File: src/rtl/alu_pipe_if.sv
// Handshake and data bundle between the operand sequencer, alu_pipe and the result consumer.
interface alu_pipe_if #(
    parameter int unsigned WIDTH = 8
);
    logic             in_valid;
    logic             in_ready;
    logic [WIDTH-1:0] opA;
    logic [WIDTH-1:0] opB;
    logic [2:0]       sel;
    logic             out_valid;
    logic             out_ready;
    logic [WIDTH-1:0] res;
    logic             ovf;
    logic             zero;
    logic             neg;

    // Sequencer/consumer side
    modport master (
        output in_valid, opA, opB, sel, out_ready,
        input  in_ready, out_valid, res, ovf, zero, neg
    );

    // ALU side
    modport slave (
        input  in_valid, opA, opB, sel, out_ready,
        output in_ready, out_valid, res, ovf, zero, neg
    );
endinterface

File: src/rtl/alu_pipe.sv
// Two-stage pipelined multi-format ALU: 2C / 1C / sign-magnitude add/sub plus AND/OR,
// with valid/ready on both sides and overflow/zero/negative flags.
module alu_pipe #(
    parameter int unsigned WIDTH    = 8,
    parameter bit          SATURATE = 1'b0
) (
    input  logic      clk,
    input  logic      rst,
    alu_pipe_if.slave bus
);

    typedef enum logic [1:0] {
        FMT_2C    = 2'b00,
        FMT_1C    = 2'b01,
        FMT_SM    = 2'b10,
        FMT_LOGIC = 2'b11
    } fmt_e;

    localparam logic [WIDTH:0]   POS_LIM   = {2'b00, {(WIDTH-1){1'b1}}};
    localparam logic [WIDTH:0]   NEG_LIM   = {2'b01, {(WIDTH-1){1'b0}}};
    localparam logic [WIDTH-1:0] MAX_POS   = {1'b0, {(WIDTH-1){1'b1}}};
    localparam logic [WIDTH-1:0] SIGN_ONLY = {1'b1, {(WIDTH-1){1'b0}}};
    localparam logic [WIDTH-1:0] ONE       = {{(WIDTH-1){1'b0}}, 1'b1};

    logic             v1;
    logic             v2;
    logic             adv2;
    logic             in_ready_c;

    fmt_e             fmt_in;
    fmt_e             fmt1;
    logic             sa_c, sb_c, sa1, sb1;
    logic [WIDTH-1:0] ma_c, mb_c, ma1, mb1;
    logic [WIDTH-1:0] lres_c, lres1;

    logic [WIDTH:0]   tmag;
    logic             tsign;
    logic [WIDTH-2:0] mlow;
    logic             ovf_c;
    logic [WIDTH-1:0] res_c;

    logic [WIDTH-1:0] res_q;
    logic             ovf_q;
    logic             zero_q;
    logic             neg_q;

    // Unsigned magnitude of an operand; both negative-zero encodings collapse to 0.
    function automatic logic [WIDTH-1:0] mag_of(input logic [WIDTH-1:0] v, input fmt_e f);
        logic [WIDTH-1:0] m;
        case (f)
            FMT_2C:  m = v[WIDTH-1] ? (~v + ONE) : v;
            FMT_1C:  m = v[WIDTH-1] ? ~v : v;
            FMT_SM:  m = {1'b0, v[WIDTH-2:0]};
            default: m = '0;
        endcase
        return m;
    endfunction

    // Stage 2 advances when empty or drained; stage 1 loads when empty or able to advance,
    // which is the same condition as ~v1 | ~v2 | out_ready.
    always_comb begin
        adv2       = ~v2 | bus.out_ready;
        in_ready_c = ~v1 | adv2;
    end

    assign bus.in_ready  = in_ready_c;
    assign bus.out_valid = v2;
    assign bus.res       = res_q;
    assign bus.ovf       = ovf_q;
    assign bus.zero      = zero_q;
    assign bus.neg       = neg_q;

    // Decode: split operands into sign/magnitude; subtraction flips B's sign.
    always_comb begin
        fmt_in = fmt_e'(bus.sel[2:1]);
        ma_c   = mag_of(bus.opA, fmt_in);
        mb_c   = mag_of(bus.opB, fmt_in);
        sa_c   = bus.opA[WIDTH-1] & (ma_c != '0);
        sb_c   = (bus.opB[WIDTH-1] & (mb_c != '0)) ^ bus.sel[0];
        lres_c = bus.sel[0] ? (bus.opA | bus.opB) : (bus.opA & bus.opB);
    end

    // Stage 1 register: decoded operands.
    always_ff @(posedge clk) begin
        if (rst) begin
            v1 <= 1'b0;
        end else if (in_ready_c) begin
            v1 <= bus.in_valid;
            if (bus.in_valid) begin
                fmt1  <= fmt_in;
                sa1   <= sa_c;
                sb1   <= sb_c;
                ma1   <= ma_c;
                mb1   <= mb_c;
                lres1 <= lres_c;
            end
        end
    end

    // Compute: signed-magnitude add, range check, then re-encode in the selected format.
    always_comb begin
        tmag  = '0;
        tsign = 1'b0;
        ovf_c = 1'b0;
        res_c = '0;
        if (sa1 == sb1) begin
            tmag  = {1'b0, ma1} + {1'b0, mb1};
            tsign = sa1;
        end else if (ma1 >= mb1) begin
            tmag  = {1'b0, ma1} - {1'b0, mb1};
            tsign = sa1;
        end else begin
            tmag  = {1'b0, mb1} - {1'b0, ma1};
            tsign = sb1;
        end
        if (tmag == '0) begin
            tsign = 1'b0;
        end
        mlow = tmag[WIDTH-2:0];
        case (fmt1)
            FMT_2C: begin
                ovf_c = tsign ? (tmag > NEG_LIM) : (tmag > POS_LIM);
                if (ovf_c && SATURATE) begin
                    res_c = tsign ? SIGN_ONLY : MAX_POS;
                end else begin
                    res_c = tsign ? (~tmag[WIDTH-1:0] + ONE) : tmag[WIDTH-1:0];
                end
            end
            FMT_1C, FMT_SM: begin
                ovf_c = tmag > POS_LIM;
                if (ovf_c && SATURATE) begin
                    res_c = tsign ? ((fmt1 == FMT_1C) ? SIGN_ONLY : '1) : MAX_POS;
                end else if (mlow == '0) begin
                    res_c = '0;
                end else if (!tsign) begin
                    res_c = {1'b0, mlow};
                end else if (fmt1 == FMT_1C) begin
                    res_c = ~{1'b0, mlow};
                end else begin
                    res_c = {1'b1, mlow};
                end
            end
            default: res_c = lres1;
        endcase
    end

    // Stage 2 register: result and flags, held while the consumer stalls.
    always_ff @(posedge clk) begin
        if (rst) begin
            v2     <= 1'b0;
            res_q  <= '0;
            ovf_q  <= 1'b0;
            zero_q <= 1'b0;
            neg_q  <= 1'b0;
        end else if (adv2) begin
            v2 <= v1;
            if (v1) begin
                res_q  <= res_c;
                ovf_q  <= ovf_c;
                zero_q <= (res_c == '0);
                neg_q  <= res_c[WIDTH-1];
            end
        end
    end

endmodule

File: src/flat_wrapper.sv
// flat-port wrapper written by rule: the top's interface ports become plain ports
module alu_pipe_flat 
#(
    parameter int unsigned WIDTH    = 8,
    parameter bit          SATURATE = 1'b0
)
  (clk, rst, bus_in_valid, bus_opA, bus_opB, bus_sel, bus_out_ready, bus_in_ready, bus_out_valid, bus_res, bus_ovf, bus_zero, bus_neg);
  alu_pipe_if #(.WIDTH(WIDTH)) bus_i ();
  input  logic clk;
  input  logic rst;
  input wire logic [$bits(bus_i.in_valid)-1:0] bus_in_valid;
  input wire logic [$bits(bus_i.opA)-1:0] bus_opA;
  input wire logic [$bits(bus_i.opB)-1:0] bus_opB;
  input wire logic [$bits(bus_i.sel)-1:0] bus_sel;
  input wire logic [$bits(bus_i.out_ready)-1:0] bus_out_ready;
  output wire logic [$bits(bus_i.in_ready)-1:0] bus_in_ready;
  output wire logic [$bits(bus_i.out_valid)-1:0] bus_out_valid;
  output wire logic [$bits(bus_i.res)-1:0] bus_res;
  output wire logic [$bits(bus_i.ovf)-1:0] bus_ovf;
  output wire logic [$bits(bus_i.zero)-1:0] bus_zero;
  output wire logic [$bits(bus_i.neg)-1:0] bus_neg;
  assign bus_i.in_valid = bus_in_valid;
  assign bus_i.opA = bus_opA;
  assign bus_i.opB = bus_opB;
  assign bus_i.sel = bus_sel;
  assign bus_i.out_ready = bus_out_ready;
  assign bus_in_ready = bus_i.in_ready;
  assign bus_out_valid = bus_i.out_valid;
  assign bus_res = bus_i.res;
  assign bus_ovf = bus_i.ovf;
  assign bus_zero = bus_i.zero;
  assign bus_neg = bus_i.neg;
  alu_pipe #(.WIDTH(WIDTH), .SATURATE(SATURATE)) u_core (.clk(clk), .rst(rst), .bus(bus_i));
endmodule
File: config.mk
export PLATFORM = ihp-sg13g2
export DESIGN_NAME = alu_pipe_flat
export DESIGN_NICKNAME = d
export VERILOG_FILES = /design/src/rtl/alu_pipe_if.sv /design/src/rtl/alu_pipe.sv /design/src/flat_wrapper.sv
export SDC_FILE = /design/constraint.sdc
export NUM_CORES = 1
export LEC_CHECK = 0
export BUFFER_PORTS_ARGS = -buffer_cell sg13g2_buf_4
export CORE_UTILIZATION = 25
export CTS_BUF_LIST = sg13g2_buf_8
export CTS_CLUSTER_SIZE = 7
export DETAILED_ROUTE_END_ITERATION = 8
export GPL_ROUTABILITY_DRIVEN = 0
export PLACE_DENSITY = 0.42
export SKIP_CTS_REPAIR_TIMING = 1
export SYNTH_ARGS = -nofsm -noshare
export SYNTH_HDL_FRONTEND = slang
export SYNTH_SLANG_ARGS = --single-unit
File: constraint.sdc
create_clock -name clk -period 3.7 [get_ports clk]
set_clock_uncertainty 0.15 [all_clocks]
set_input_delay 1.11 -clock clk [delete_from_list [all_inputs] [get_ports clk]]
set_output_delay 1.11 -clock clk [all_outputs]
set_load 0.01 [all_outputs]
# Yosys cells after proc, flatten, opt, wreduce, memory -nomap -nowiden
# Cells that the tools add are included.
[op_classes] addsub=6 mul=0 n_div=0 order_cmp=3 n_eq_ne=5 shifts=0 mux=19 n_bitwise=14 n_reduce_logical=10
[op_table] cell="two-way mux 8 bit" n=9
[op_table] cell="one-hot mux 8 bit (3 select lines)" n=2
[op_table] cell="adder 8 x 1 -> 8 bit (second input constant)" n=3
[op_table] cell="NOT 8 bit" n=3
[op_table] cell="two-way mux 9 bit" n=2
[op_table] cell="subtractor 8 x 8 -> 9 bit" n=2
[op_table] cell="one-hot mux 8 bit (2 select lines)" n=1
[op_table] cell="nonzero test 8 bit" n=2
[op_table] cell="adder 8 x 8 -> 9 bit" n=1
[op_table] cell="greater-than comparator 9 x 7 -> 1 bit (second input constant)" n=1
[op_table] cell="greater-than comparator 9 x 8 -> 1 bit (second input constant)" n=1
[op_table] cell="zero test 9 bit" n=1
[op_table] cell="bitwise AND 8 bit" n=1
[op_table] cell=">= comparator 8 bit" n=1
[op_table] cell="zero test 8 bit" n=1
[op_table] cell="NOT 7 -> 8 bit" n=1
[op_table] cell="bitwise OR 8 bit" n=1
[op_table] cell="zero test 7 bit" n=1
[op_table] cell="equality test 2 x 1 -> 1 bit (second input constant)" n=2
[op_table] cell="equality test 2 bit (second input constant)" n=2
[op_table] cell="zero test 2 bit" n=2
[op_table] cell="two-way mux 1 bit" n=4
[op_table] cell="NOT 1 bit" n=3
[op_table] cell="AND reduction 3 bit" n=1
[op_table] cell="7 further kinds" n=9
[word_totals] ff_bits=41 latch_bits=0 mem_bits_rw=0 romBits=0 wordCells=69 mem_count=0

# Depth between registers and ports, before layout
# Gate-level depths: netlist of run 1.
[logic_depth] ltp_word=9 mapped_depth=15

# Worst setup path before layout of run 1
# OpenSTA, ideal clock, no wires.
[synth_path] path_kind="input to register" startpoint="in bus_opB[0]" endpoint="reg u_core.sb1" arrival_time_ns=2.363 required_time_ns=3.424 path_slack_ns=1.061 path_stages=11 n_path_buf=1 cell_sequence="buf_1 > nor3_1 > nor2b_1 > nand2b_1 > nor2_1 > nand2_1 > a22oi_1 > nand4_1 > o21ai_1 > xor2_1 > o21ai_1"
[synth_via] elab_chain_len=7 word_cells_on_any_way=8 classes_between="1 x add/sub; 3 x mux; 3 x bitwise; 1 x reduce/logical"
[synth_rtl] element="start, declared" line_no="flat_wrapper.sv:13" text="input wire logic [$bits(bus_i.opB)-1:0] bus_opB;"
[synth_rtl] element="NOT 8 bit" line_no="alu_pipe.sv:51, alu_pipe.sv:52"
[synth_rtl] element="adder 8 x 1 -> 8 bit" line_no="alu_pipe.sv:51" text="FMT_2C: m = v[WIDTH-1] ? (~v + ONE) : v;"
[synth_rtl] element="two-way mux 8 bit" line_no="alu_pipe.sv:51"
[synth_rtl] element="one-hot mux 8 bit (3 select lines) (*)" line_no="alu_pipe.sv:50" text="case (f)"
[synth_rtl] element="nonzero test 8 bit (*)" line_no="alu_pipe.sv:79" text="sb_c = (bus.opB[WIDTH-1] & (mb_c != '0)) ^ bus.sel[0];"
[synth_rtl] element="bitwise AND 1 bit (*)" line_no="alu_pipe.sv:79"
[synth_rtl] element="XOR 1 bit (*)" line_no="alu_pipe.sv:79"
[synth_rtl] element="end signal, assigned" line_no="alu_pipe.sv:92" text="sb1 <= sb_c;"
[synth_rtl] element="end, declared" line_no="alu_pipe.sv:32" text="logic sa_c, sb_c, sa1, sb1;"
# Every way passes the cells marked *; elsewhere a longest branch is shown, timed or not.
# A chain may end at the register's enable or synchronous reset.

# Worst setup path in the final report of run 1
[layout_path] startpoint="reg u_core.mb1[3]" endpoint="reg u_core.zero_q, in the netlist u_core.bus.zero"
[layout_via] elab_chain_len=9 word_cells_on_any_way=20 classes_between="4 x add/sub; 1 x order compare; 10 x mux; 2 x bitwise; 3 x reduce/logical"
[layout_rtl] element="start, declared" line_no="alu_pipe.sv:33" text="logic [WIDTH-1:0] ma_c, mb_c, ma1, mb1;"
[layout_rtl] element="start signal, assigned" line_no="alu_pipe.sv:94" text="mb1 <= mb_c;"
[layout_rtl] element="branches (longest 7 deep; another with subtractor 8 x 8 -> 9 bit)"
[layout_rtl] element="one-hot mux 8 bit (2 select lines) (*)" line_no="alu_pipe.sv:120" text="case (fmt1)"
[layout_rtl] element="zero test 8 bit (*)" line_no="alu_pipe.sv:160" text="zero_q <= (res_c == '0);"
[layout_rtl] element="end signal, assigned" line_no="alu_pipe.sv:160"
[layout_rtl] element="end, declared" line_no="alu_pipe.sv:44" text="logic zero_q;"
# Every way passes the cells marked *.

==> impl_metrics.tcl, run 1 <==
set metrics [dict create \
    hold_start "u_core.bus.zero$_SDFFE_PP0P_" \
    tightest_slew_ps 370 \
    drt-total-wl_um 17700 \
    required_ps 3600 \
    final_net_count 670 \
    min_period_over_period_pct 80.9 \
    die_area_um2 41500 \
    r2r-start "u_core.mb1[3]$_DFFE_PP_" \
    first_pass_iters 4 \
    yosysUniqueCellTypes 34 \
    core_region_area_um2 28000 \
    vias 4201 \
    synth.area.top_cells "dfrbpq_1, o21ai_1, nand2_1" \
    relSlewSlack_pct 85.2 \
    dp_hpwl_um 14800 \
    hold_path.class "reg -> reg" \
    drt-initial-drc-count 343 \
    yosys-top-cells-count "o21ai_1, nand2_1, nor2_1" \
    arrival_ps 2890 \
    vias_per_cell 6.51 \
    totalPowerFinal_mw 1.69 \
    yosysSeqAreaShare_pct 27.5 \
    rsz0062_at_grt "no" \
    reg2reg_depth 13 \
    synth_area_leader_cell "dfrbpq_1" \
    cp_slowest_cell "nor4_2" \
    synth_ff_type "dfrbpq_1" \
    synthCells 572 \
    cts_sinks 40 \
    avgRoutedWirePerCell_um 27.4 \
    p_leak_nw 1270 \
    grt_pass1_vias 4198 \
    cpMostUsedCell "o21ai_1" \
    synth_most_common_cell "o21ai_1" \
    regToRegSetupSlack_ps 710 \
    drc 0 \
    cts_max_path_buffers 2 \
    ir_drop_v 0.00231 \
    criticalPathCategory "reg -> reg" \
    portBuffers 35 \
    htree_levels 3 \
    cts-root-buf "buf_8" \
    hold_depth 2 \
    cp_max_fo 8 \
    grt_start_max_net_pins 9 \
    clk-insertion-delay-late_ps 170 \
    crit_path_end_kind "flop" \
    initial_core_util_pct 25.4 \
    seq_power_share_pct 41.0 \
    crit_chain "buf_1 > nor2b_1 > a21oi_1 > nand3_1 > o21ai_1 > a221oi_1 > nor4_2 > nand4_1 > nor3_2 > o21ai_1 > nor4_2 > nand4_1 > o21ai_1" \
    dieHeight_um 204 \
    grt_pass1_wl_um 27900 \
    antenna_found_initial 0 \
    die_w_um 204 \
    start_kind "flop" \
    period_needed_ps 2990 \
    drive_above_1_share_pct 7.91 \
    yosysWarningCount 1 \
    swShare_pct 34.1 \
    drtAntennaViolNets 0 \
    n_antenna_cell 0 \
    grtUsageTotal_pct 5.81 \
    final.setup.tns_ps 0 \
    synth_seq_cells 40 \
    p_per_area_nw_per_um2 212 \
    max_cap_violations 0 \
    p_switching_uw 577 \
    slowest_delay_ps 310 \
    status "finished clean" \
    internal_power_mw 1.12 \
    finalSetupViolations 0 \
    drv_slew 0 \
    synth_area_um2 7120 \
    rows 44 \
    comb_power_share_pct 41.5 \
    final-hold-violation-count 0 \
    cts_made_buffers 9 \
    synthToLayoutAreaGrowth_pct 12.1 \
    min_to "u_core.bus.zero$_SDFFE_PP0P_" \
    synth.avg_cell_area_um2 12.5 \
    clkPwrFrac_pct 17.4 \
    io_pins 36 \
    timing.fmax_ghz 0.334 \
    fanout_violations 0 \
    overflow 0 \
    clkTransAtPathRegs_ps 30 \
    r2r-end "u_core.bus.zero$_SDFFE_PP0P_" \
    cts_tree "done" \
    synthDominantCellAreaShare_pct 27.5 \
    num_tap_cells 0 \
    fillers 1987 \
]
## cell usage in the layout (no fill, tap or decap), drive strengths merged
cell / n
nand3b: 6
mux2: 11
nor2: 54
a221oi: 19
and4: 7
xnor2: 15
nand4: 13
or2: 6
o21ai: 62
nor2b: 19
nor4: 7
inv: 21
tiehi: 40
nand2b: 19
nor3: 26
dfrbpq: 40
and3: 5
buf: 83
or3: 5
nand2: 57
xor2: 9
a21oi: 45
nand3: 25
a21o: 16
a22oi: 18
or4: 5
and2: 12
## cells by family (layout without fill, tap and decap cells)
kind of cell | after synthesis | in the layout | share of synthesized area (%)
simple gates | 266 | 266 | 34.0
compound gates | 160 | 160 | 23.1
buf+inv | 70 | 104 | 7.62
flops | 40 | 40 | 27.5
xor+xnor | 24 | 24 | 4.89
mux | 11 | 11 | 2.80
other cells | 1 | 40 | 0.102
## power groups by stage
stage | Clock, mW | Combinational (mW) | Sequential [mW]
after CTS | 0.305 | 0.703 | 0.696
final | 0.295 | 0.703 | 0.695
after global placement | 0 | 0.701 | 0.699
after global routing | 0.323 | 0.782 | 0.701
after detailed placement | 0 | 0.700 | 0.701
after floorplan | 0 | 0.546 | 0.674
## stage by stage
| stage | std cells | worst slack, ps | utilization (%) | hold WS [ps] | cell area [um^2] |
|---|---|---|---|---|---|
| floorplan | 611 | 1060 | - | 141 | 7400 |
| global placement | 636 | 832 | 27.7 | 152 | 7770 |
| detailed placement | 636 | 730 | 27.7 | 148 | 7770 |
| CTS | 645 | 713 | 28.5 | 158 | 7980 |
| global route | 645 | 437 | 28.5 | 173 | 7980 |
| finish | 645 | 708 | 28.5 | 149 | 7980 |
## registers in the layout, summed over array words and instances (netlist names)
signal and cells:
u_core.bus.ovf 1, u_core.bus.out_valid 1, u_core.v1 1, u_core.ma1 8, u_core.fmt1 2, u_core.bus.res 8, u_core.bus.zero 1, u_core.sb1 1
u_core.mb1 8, u_core.sa1 1, u_core.lres1 8
## worst max-delay path: cells and delay by family (launching register included)
kind / cells / cell delay (ps)
flip-flops: 1 / 230
AND/OR/NAND/NOR: 7 / 1330
buffers and inverters: 1 / 170
AO/OA/AOI/OAI: 5 / 980
## metal layers
layer,vias to the layer above,wire (um),global-route usage (%),part of all wire (%)
Metal2,1939,9000,14.3,51
Metal1,2165,-,-,-
Metal3,97,8050,9.36,46
Metal5,-,0,0,0
Metal4,0,611,0.0964,3.5
## worst max path at each step
stage,start,end,slack [ps],cells after the start
floorplan,bus_opB[0],u_core.sb1$_DFFE_PP_,1060,11
global placement,u_core.mb1[3]$_DFFE_PP_,u_core.bus.zero$_SDFFE_PP0P_,830,13
detailed placement,u_core.mb1[3]$_DFFE_PP_,u_core.bus.zero$_SDFFE_PP0P_,730,13
CTS,u_core.mb1[3]$_DFFE_PP_,u_core.bus.zero$_SDFFE_PP0P_,710,13
global route,u_core.mb1[3]$_DFFE_PP_,u_core.bus.zero$_SDFFE_PP0P_,440,13
finish,u_core.mb1[3]$_DFFE_PP_,u_core.bus.zero$_SDFFE_PP0P_,710,13
## area by class of cell
class,instances,area [um^2],area share (%)
multi-input cells,461,4610,57.8
flip-flops and latches,40,1960,24.6
repair buffers,74,791,9.91
tie cells,40,290,3.64
clock buffers,9,212,2.66
inverters,21,114,1.43
No activity file was read; power rests on OpenSTA's default activity.
==> run 2: changes to the inputs <==
PLACE_DENSITY = 0.44   (was 0.42)
clock period = 2.54 ns   (was 3.7 ns; I/O delays follow)
==> impl_metrics.tcl, run 2 (synthesized netlist as in run 1, its figures left out) <==
set metrics [dict create \
    seq_power_share_pct 38.9 \
    clkPwrFrac_pct 17.4 \
    relSlewSlack_pct 86.6 \
    swShare_pct 34.0 \
    n_antenna_cell 0 \
    cp_slowest_cell "dfrbpq_2" \
    internal_power_mw 1.72 \
    regToRegSetupSlack_ps 120 \
    core_region_area_um2 28000 \
    cts_max_path_buffers 2 \
    htree_levels 3 \
    avgRoutedWirePerCell_um 25.7 \
    totalPowerFinal_mw 2.60 \
    antenna_found_initial 0 \
    arrival_ps 2330 \
    drc 0 \
    die_w_um 204 \
    ir_drop_v 0.00286 \
    timing.fmax_ghz 0.414 \
    drv_slew 0 \
    rsz0062_at_grt "yes" \
    vias_per_cell 6.23 \
    grtUsageTotal_pct 5.78 \
    die_area_um2 41500 \
    fillers 1980 \
    rows 44 \
    cp.buffers_inverters 2 \
    drt-total-wl_um 18100 \
    initial_core_util_pct 25.4 \
    period_needed_ps 2420 \
    cpMostUsedCell "mux2_1" \
    synthToLayoutAreaGrowth_pct 19.7 \
    final.setup.tns_ps 0 \
    status "finished clean" \
    io_pins 36 \
    p_switching_uw 885 \
    utilization_pct 30.4 \
    clkTransAtPathRegs_ps 40 \
    hold_path.class "reg -> reg" \
    fin_cells 705 \
    dp_cells 679 \
    first_pass_iters 4 \
    grt_pass1_vias 4295 \
    max_cap_violations 0 \
    worst_slack_ps 122 \
    grt_start_max_net_pins 9 \
    fanout_violations 0 \
    clk-insertion-delay-late_ps 180 \
    hold_start "u_core.bus.zero$_SDFFE_PP0P_" \
    cts_made_buffers 9 \
    crit_chain "xnor2_1 > nand3_1 > buf_1 > or3_1 > a22oi_1 > mux2_1 > mux2_1 > xor2_1 > nor3_2 > buf_2 > a21o_1 > and3_1 > nand4_1 > o21ai_1" \
    reg2reg_depth 14 \
    final-hold-violation-count 0 \
    crit_family "simple AND/OR/NAND/NOR gates" \
    cts_tree "done" \
    finalSetupViolations 0 \
    start_kind "flop" \
    crit_path_end_kind "flop" \
    dieHeight_um 204 \
    cts-root-buf "buf_8" \
    multiInputGateArea_um2 4640 \
    slowest_delay_ps 220 \
    p_leak_nw 1240 \
    overflow 0 \
    drt-initial-drc-count 222 \
    dp_hpwl_um 14900 \
    r2r-start "u_core.mb1[4]$_DFFE_PP_" \
    drtAntennaViolNets 0 \
    p_per_area_nw_per_um2 306 \
    r2r-end "u_core.bus.zero$_SDFFE_PP0P_" \
    hold_depth 2 \
    required_ps 2450 \
    placed_area_um2 8120 \
    drive_above_1_share_pct 12.1 \
    grt_pass1_wl_um 27700 \
    criticalPathCategory "reg -> reg" \
    num_tap_cells 0 \
    vias 4390 \
    ff_latch_area_um2 1980 \
    min_period_over_period_pct 95.2 \
    worst_hold_slack_ps 155 \
    pre_cts_ws_ps 77.1 \
    cts_sinks 40 \
    portBuffers 35 \
    cp_max_fo 6 \
    layout_commonest_cell "buf_1" \
    min_to "u_core.bus.zero$_SDFFE_PP0P_" \
    layout_common_cells "buf_1, o21ai_1, nand2_1" \
    final_net_count 730 \
    tightest_slew_ps 337 \
    final_area_um2 8520 \
    comb_power_share_pct 43.7 \
]
-- run 2: area by class of cell --
type / instances / area share [%]
Tie cell: 40 / 3.41
Timing Repair Buffer: 134 / 15.1
Clock buffer: 9 / 2.49
Multi-Input combinational cell: 461 / 54.4
Sequential cell: 40 / 23.2
Inverter: 21 / 1.36
-- run 2: metal layers --
layer	wire, um	global-route usage, %
Metal2	9120	13.6
Metal3	8430	9.89
Metal4	568	0
Metal5	25	0
-- run 2: worst max path at each step --
stage	start	to	slack (ps)	cells past startpoint
floorplan	u_core.ma1[0]$_DFFE_PP_	u_core.bus.zero$_SDFFE_PP0P_	120	13
global placement	u_core.mb1[4]$_DFFE_PP_	u_core.bus.zero$_SDFFE_PP0P_	130	14
detailed placement	u_core.ma1[3]$_DFFE_PP_	u_core.bus.zero$_SDFFE_PP0P_	80	13
CTS	u_core.ma1[7]$_DFFE_PP_	u_core.bus.zero$_SDFFE_PP0P_	60	14
global route	u_core.mb1[4]$_DFFE_PP_	u_core.bus.zero$_SDFFE_PP0P_	-40	14
finish	u_core.mb1[4]$_DFFE_PP_	u_core.bus.zero$_SDFFE_PP0P_	120	14
-- run 2: power groups by stage --
stage,combinational [mW],sequential (mW),clock (mW)
after floorplan,0.796,0.981,0
after global placement,1.09,1.02,0
after detailed placement,1.09,1.02,0
after CTS,1.09,1.01,0.467
after global routing,1.26,1.03,0.486
final,1.14,1.01,0.454
-- run 2: worst min-delay path, cell delays in order, from the launching register on --
cell and delay (ps):
dfrbpq_1 180, nand3b_1 50, o21ai_1 40
==> run 3: changes to the inputs <==
RECOVER_POWER = 25   (was default)
clock period = 2.2 ns   (was 2.54 ns; I/O delays follow)
==> impl_metrics.tcl, run 3 (synthesized netlist as in run 1, its figures left out) <==
set metrics [dict create \
    clk-insertion-delay-late_ps 180 \
    drv_slew 0 \
    io_pins 36 \
    n_antenna_cell 0 \
    finalSetupViolations 7 \
    dp_cells 768 \
    overflow 0 \
    arrival_ps 2280 \
    htree_levels 3 \
    grtUsageTotal_pct 6.14 \
    portBuffers 35 \
    crit_chain "buf_8 > nand2b_2 > a221oi_1 > nor3_1 > or4_1 > and4_1 > nor4_2 > nand4_1 > buf_2 > nor3_2 > buf_8 > o21ai_1 > nor4_2 > nand4_1 > o21ai_1" \
    multiInputGateArea_um2 4660 \
    grt_pass1_wl_um 29700 \
    num_tap_cells 0 \
    vias_per_cell 5.88 \
    period_needed_ps 2380 \
    drt-total-wl_um 18900 \
    grt_start_max_net_pins 9 \
    seq_power_share_pct 36.9 \
    rows 44 \
    drive_above_1_share_pct 10.9 \
    core_region_area_um2 28000 \
    avgRoutedWirePerCell_um 23.8 \
    criticalPathCategory "reg -> reg" \
    required_ps 2100 \
    fillers 1951 \
    pre_cts_ws_ps -201 \
    slowest_delay_ps 240 \
    crit_path_end_kind "flop" \
    fin_cells 795 \
    vias 4675 \
    dp_hpwl_um 15700 \
    worst_hold_slack_ps 147 \
    utilization_pct 32.8 \
    cts_tree "done" \
    cts-root-buf "buf_8" \
    cts_max_path_buffers 2 \
    layout_common_cells "buf_1, o21ai_1, nand2_1" \
    grt_pass1_vias 4647 \
    ir_drop_v 0.00558 \
    die_area_um2 41500 \
    drtAntennaViolNets 0 \
    tightest_slew_ps 362 \
    max_cap_violations 0 \
    cts_made_buffers 9 \
    dieHeight_um 204 \
    drc 0 \
    relSlewSlack_pct 85.6 \
    cts_sinks 40 \
    cp_max_fo 7 \
    placed_area_um2 8790 \
    clkTransAtPathRegs_ps 30 \
    p_per_area_nw_per_um2 343 \
    drt-initial-drc-count 241 \
    status "finished with violations" \
    initial_core_util_pct 25.4 \
    rsz0062_at_grt "yes" \
    fanout_violations 0 \
    cp_slowest_cell "or4_1" \
    timing.fmax_ghz 0.420 \
    violations "negative setup slack" \
    p_leak_nw 1200 \
    synthToLayoutAreaGrowth_pct 29.2 \
    internal_power_mw 2.10 \
    final-hold-violation-count 0 \
    start_kind "flop" \
    ff_latch_area_um2 1980 \
    hold_path.class "reg -> reg" \
    antenna_found_initial 0 \
    min_period_over_period_pct 108 \
    first_pass_iters 4 \
    final_net_count 820 \
    die_w_um 204 \
    layout_commonest_cell "buf_1" \
    p_switching_mw 1.06 \
    swShare_pct 33.5 \
    final_area_um2 9200 \
    comb_power_share_pct 47.2 \
    clkPwrFrac_pct 15.9 \
    worst_slack_ps -180 \
]
==> run 3: power by group through the flow <==
stage / combinational (mW) / sequential [mW] / clock (mW)
after global routing: 1.65 / 1.18 / 0.554
after global placement: 1.41 / 1.16 / 0
final: 1.49 / 1.16 / 0.502
after detailed placement: 1.42 / 1.17 / 0
after floorplan: 0.923 / 1.13 / 0
after CTS: 1.42 / 1.16 / 0.526
==> run 3: worst paths after layout <==
path / cells after the start / end / start / slack (ps)
max reg2reg: 15 / u_core.bus.zero$_SDFFE_PP0P_ / u_core.mb1[3]$_DFFE_PP_ / -180
min: 2 / u_core.bus.zero$_SDFFE_PP0P_ / u_core.bus.zero$_SDFFE_PP0P_ / 150
min reg2reg: 2 / u_core.bus.zero$_SDFFE_PP0P_ / u_core.bus.zero$_SDFFE_PP0P_ / 150
max: 15 / u_core.bus.zero$_SDFFE_PP0P_ / u_core.mb1[3]$_DFFE_PP_ / -180
==> run 3: final cells by class <==
| class | instances | area share (%) |
|---|---|---|
| Multi-Input combinational cell | 461 | 50.6 |
| Sequential cell | 40 | 21.5 |
| Timing Repair Buffer | 224 | 21.2 |
| Tie cell | 40 | 3.15 |
| Clock buffer | 9 | 2.31 |
| Inverter | 21 | 1.26 |
==> run 3: stage by stage <==
step,total power [mW],TNS [ps]
after floorplan,2.06,-111
after global placement,2.58,-522
after detailed placement,2.58,-721
after CTS,3.11,-900
after global routing,3.38,-2130
final,3.16,-599
==> run 3: critical path, delay by kind of cell (launching register included) <==
kind | cells | cell delay (ps)
buffers and inverters | 3 | 310
AOI/OAI and AO/OA | 3 | 420
DFF | 1 | 210
and+or+nand+nor | 9 | 1150
==> run 3: metal layers <==
layer | up-vias | part of all wire (%) | track usage [%] | wire, um
Metal1 | 2468 | - | - | -
Metal2 | 2122 | 52 | 14.9 | 9800
Metal3 | 85 | 46 | 10.1 | 8760
Metal4 | 0 | 1.7 | 0 | 318
Metal5 | - | 0 | 0 | 0
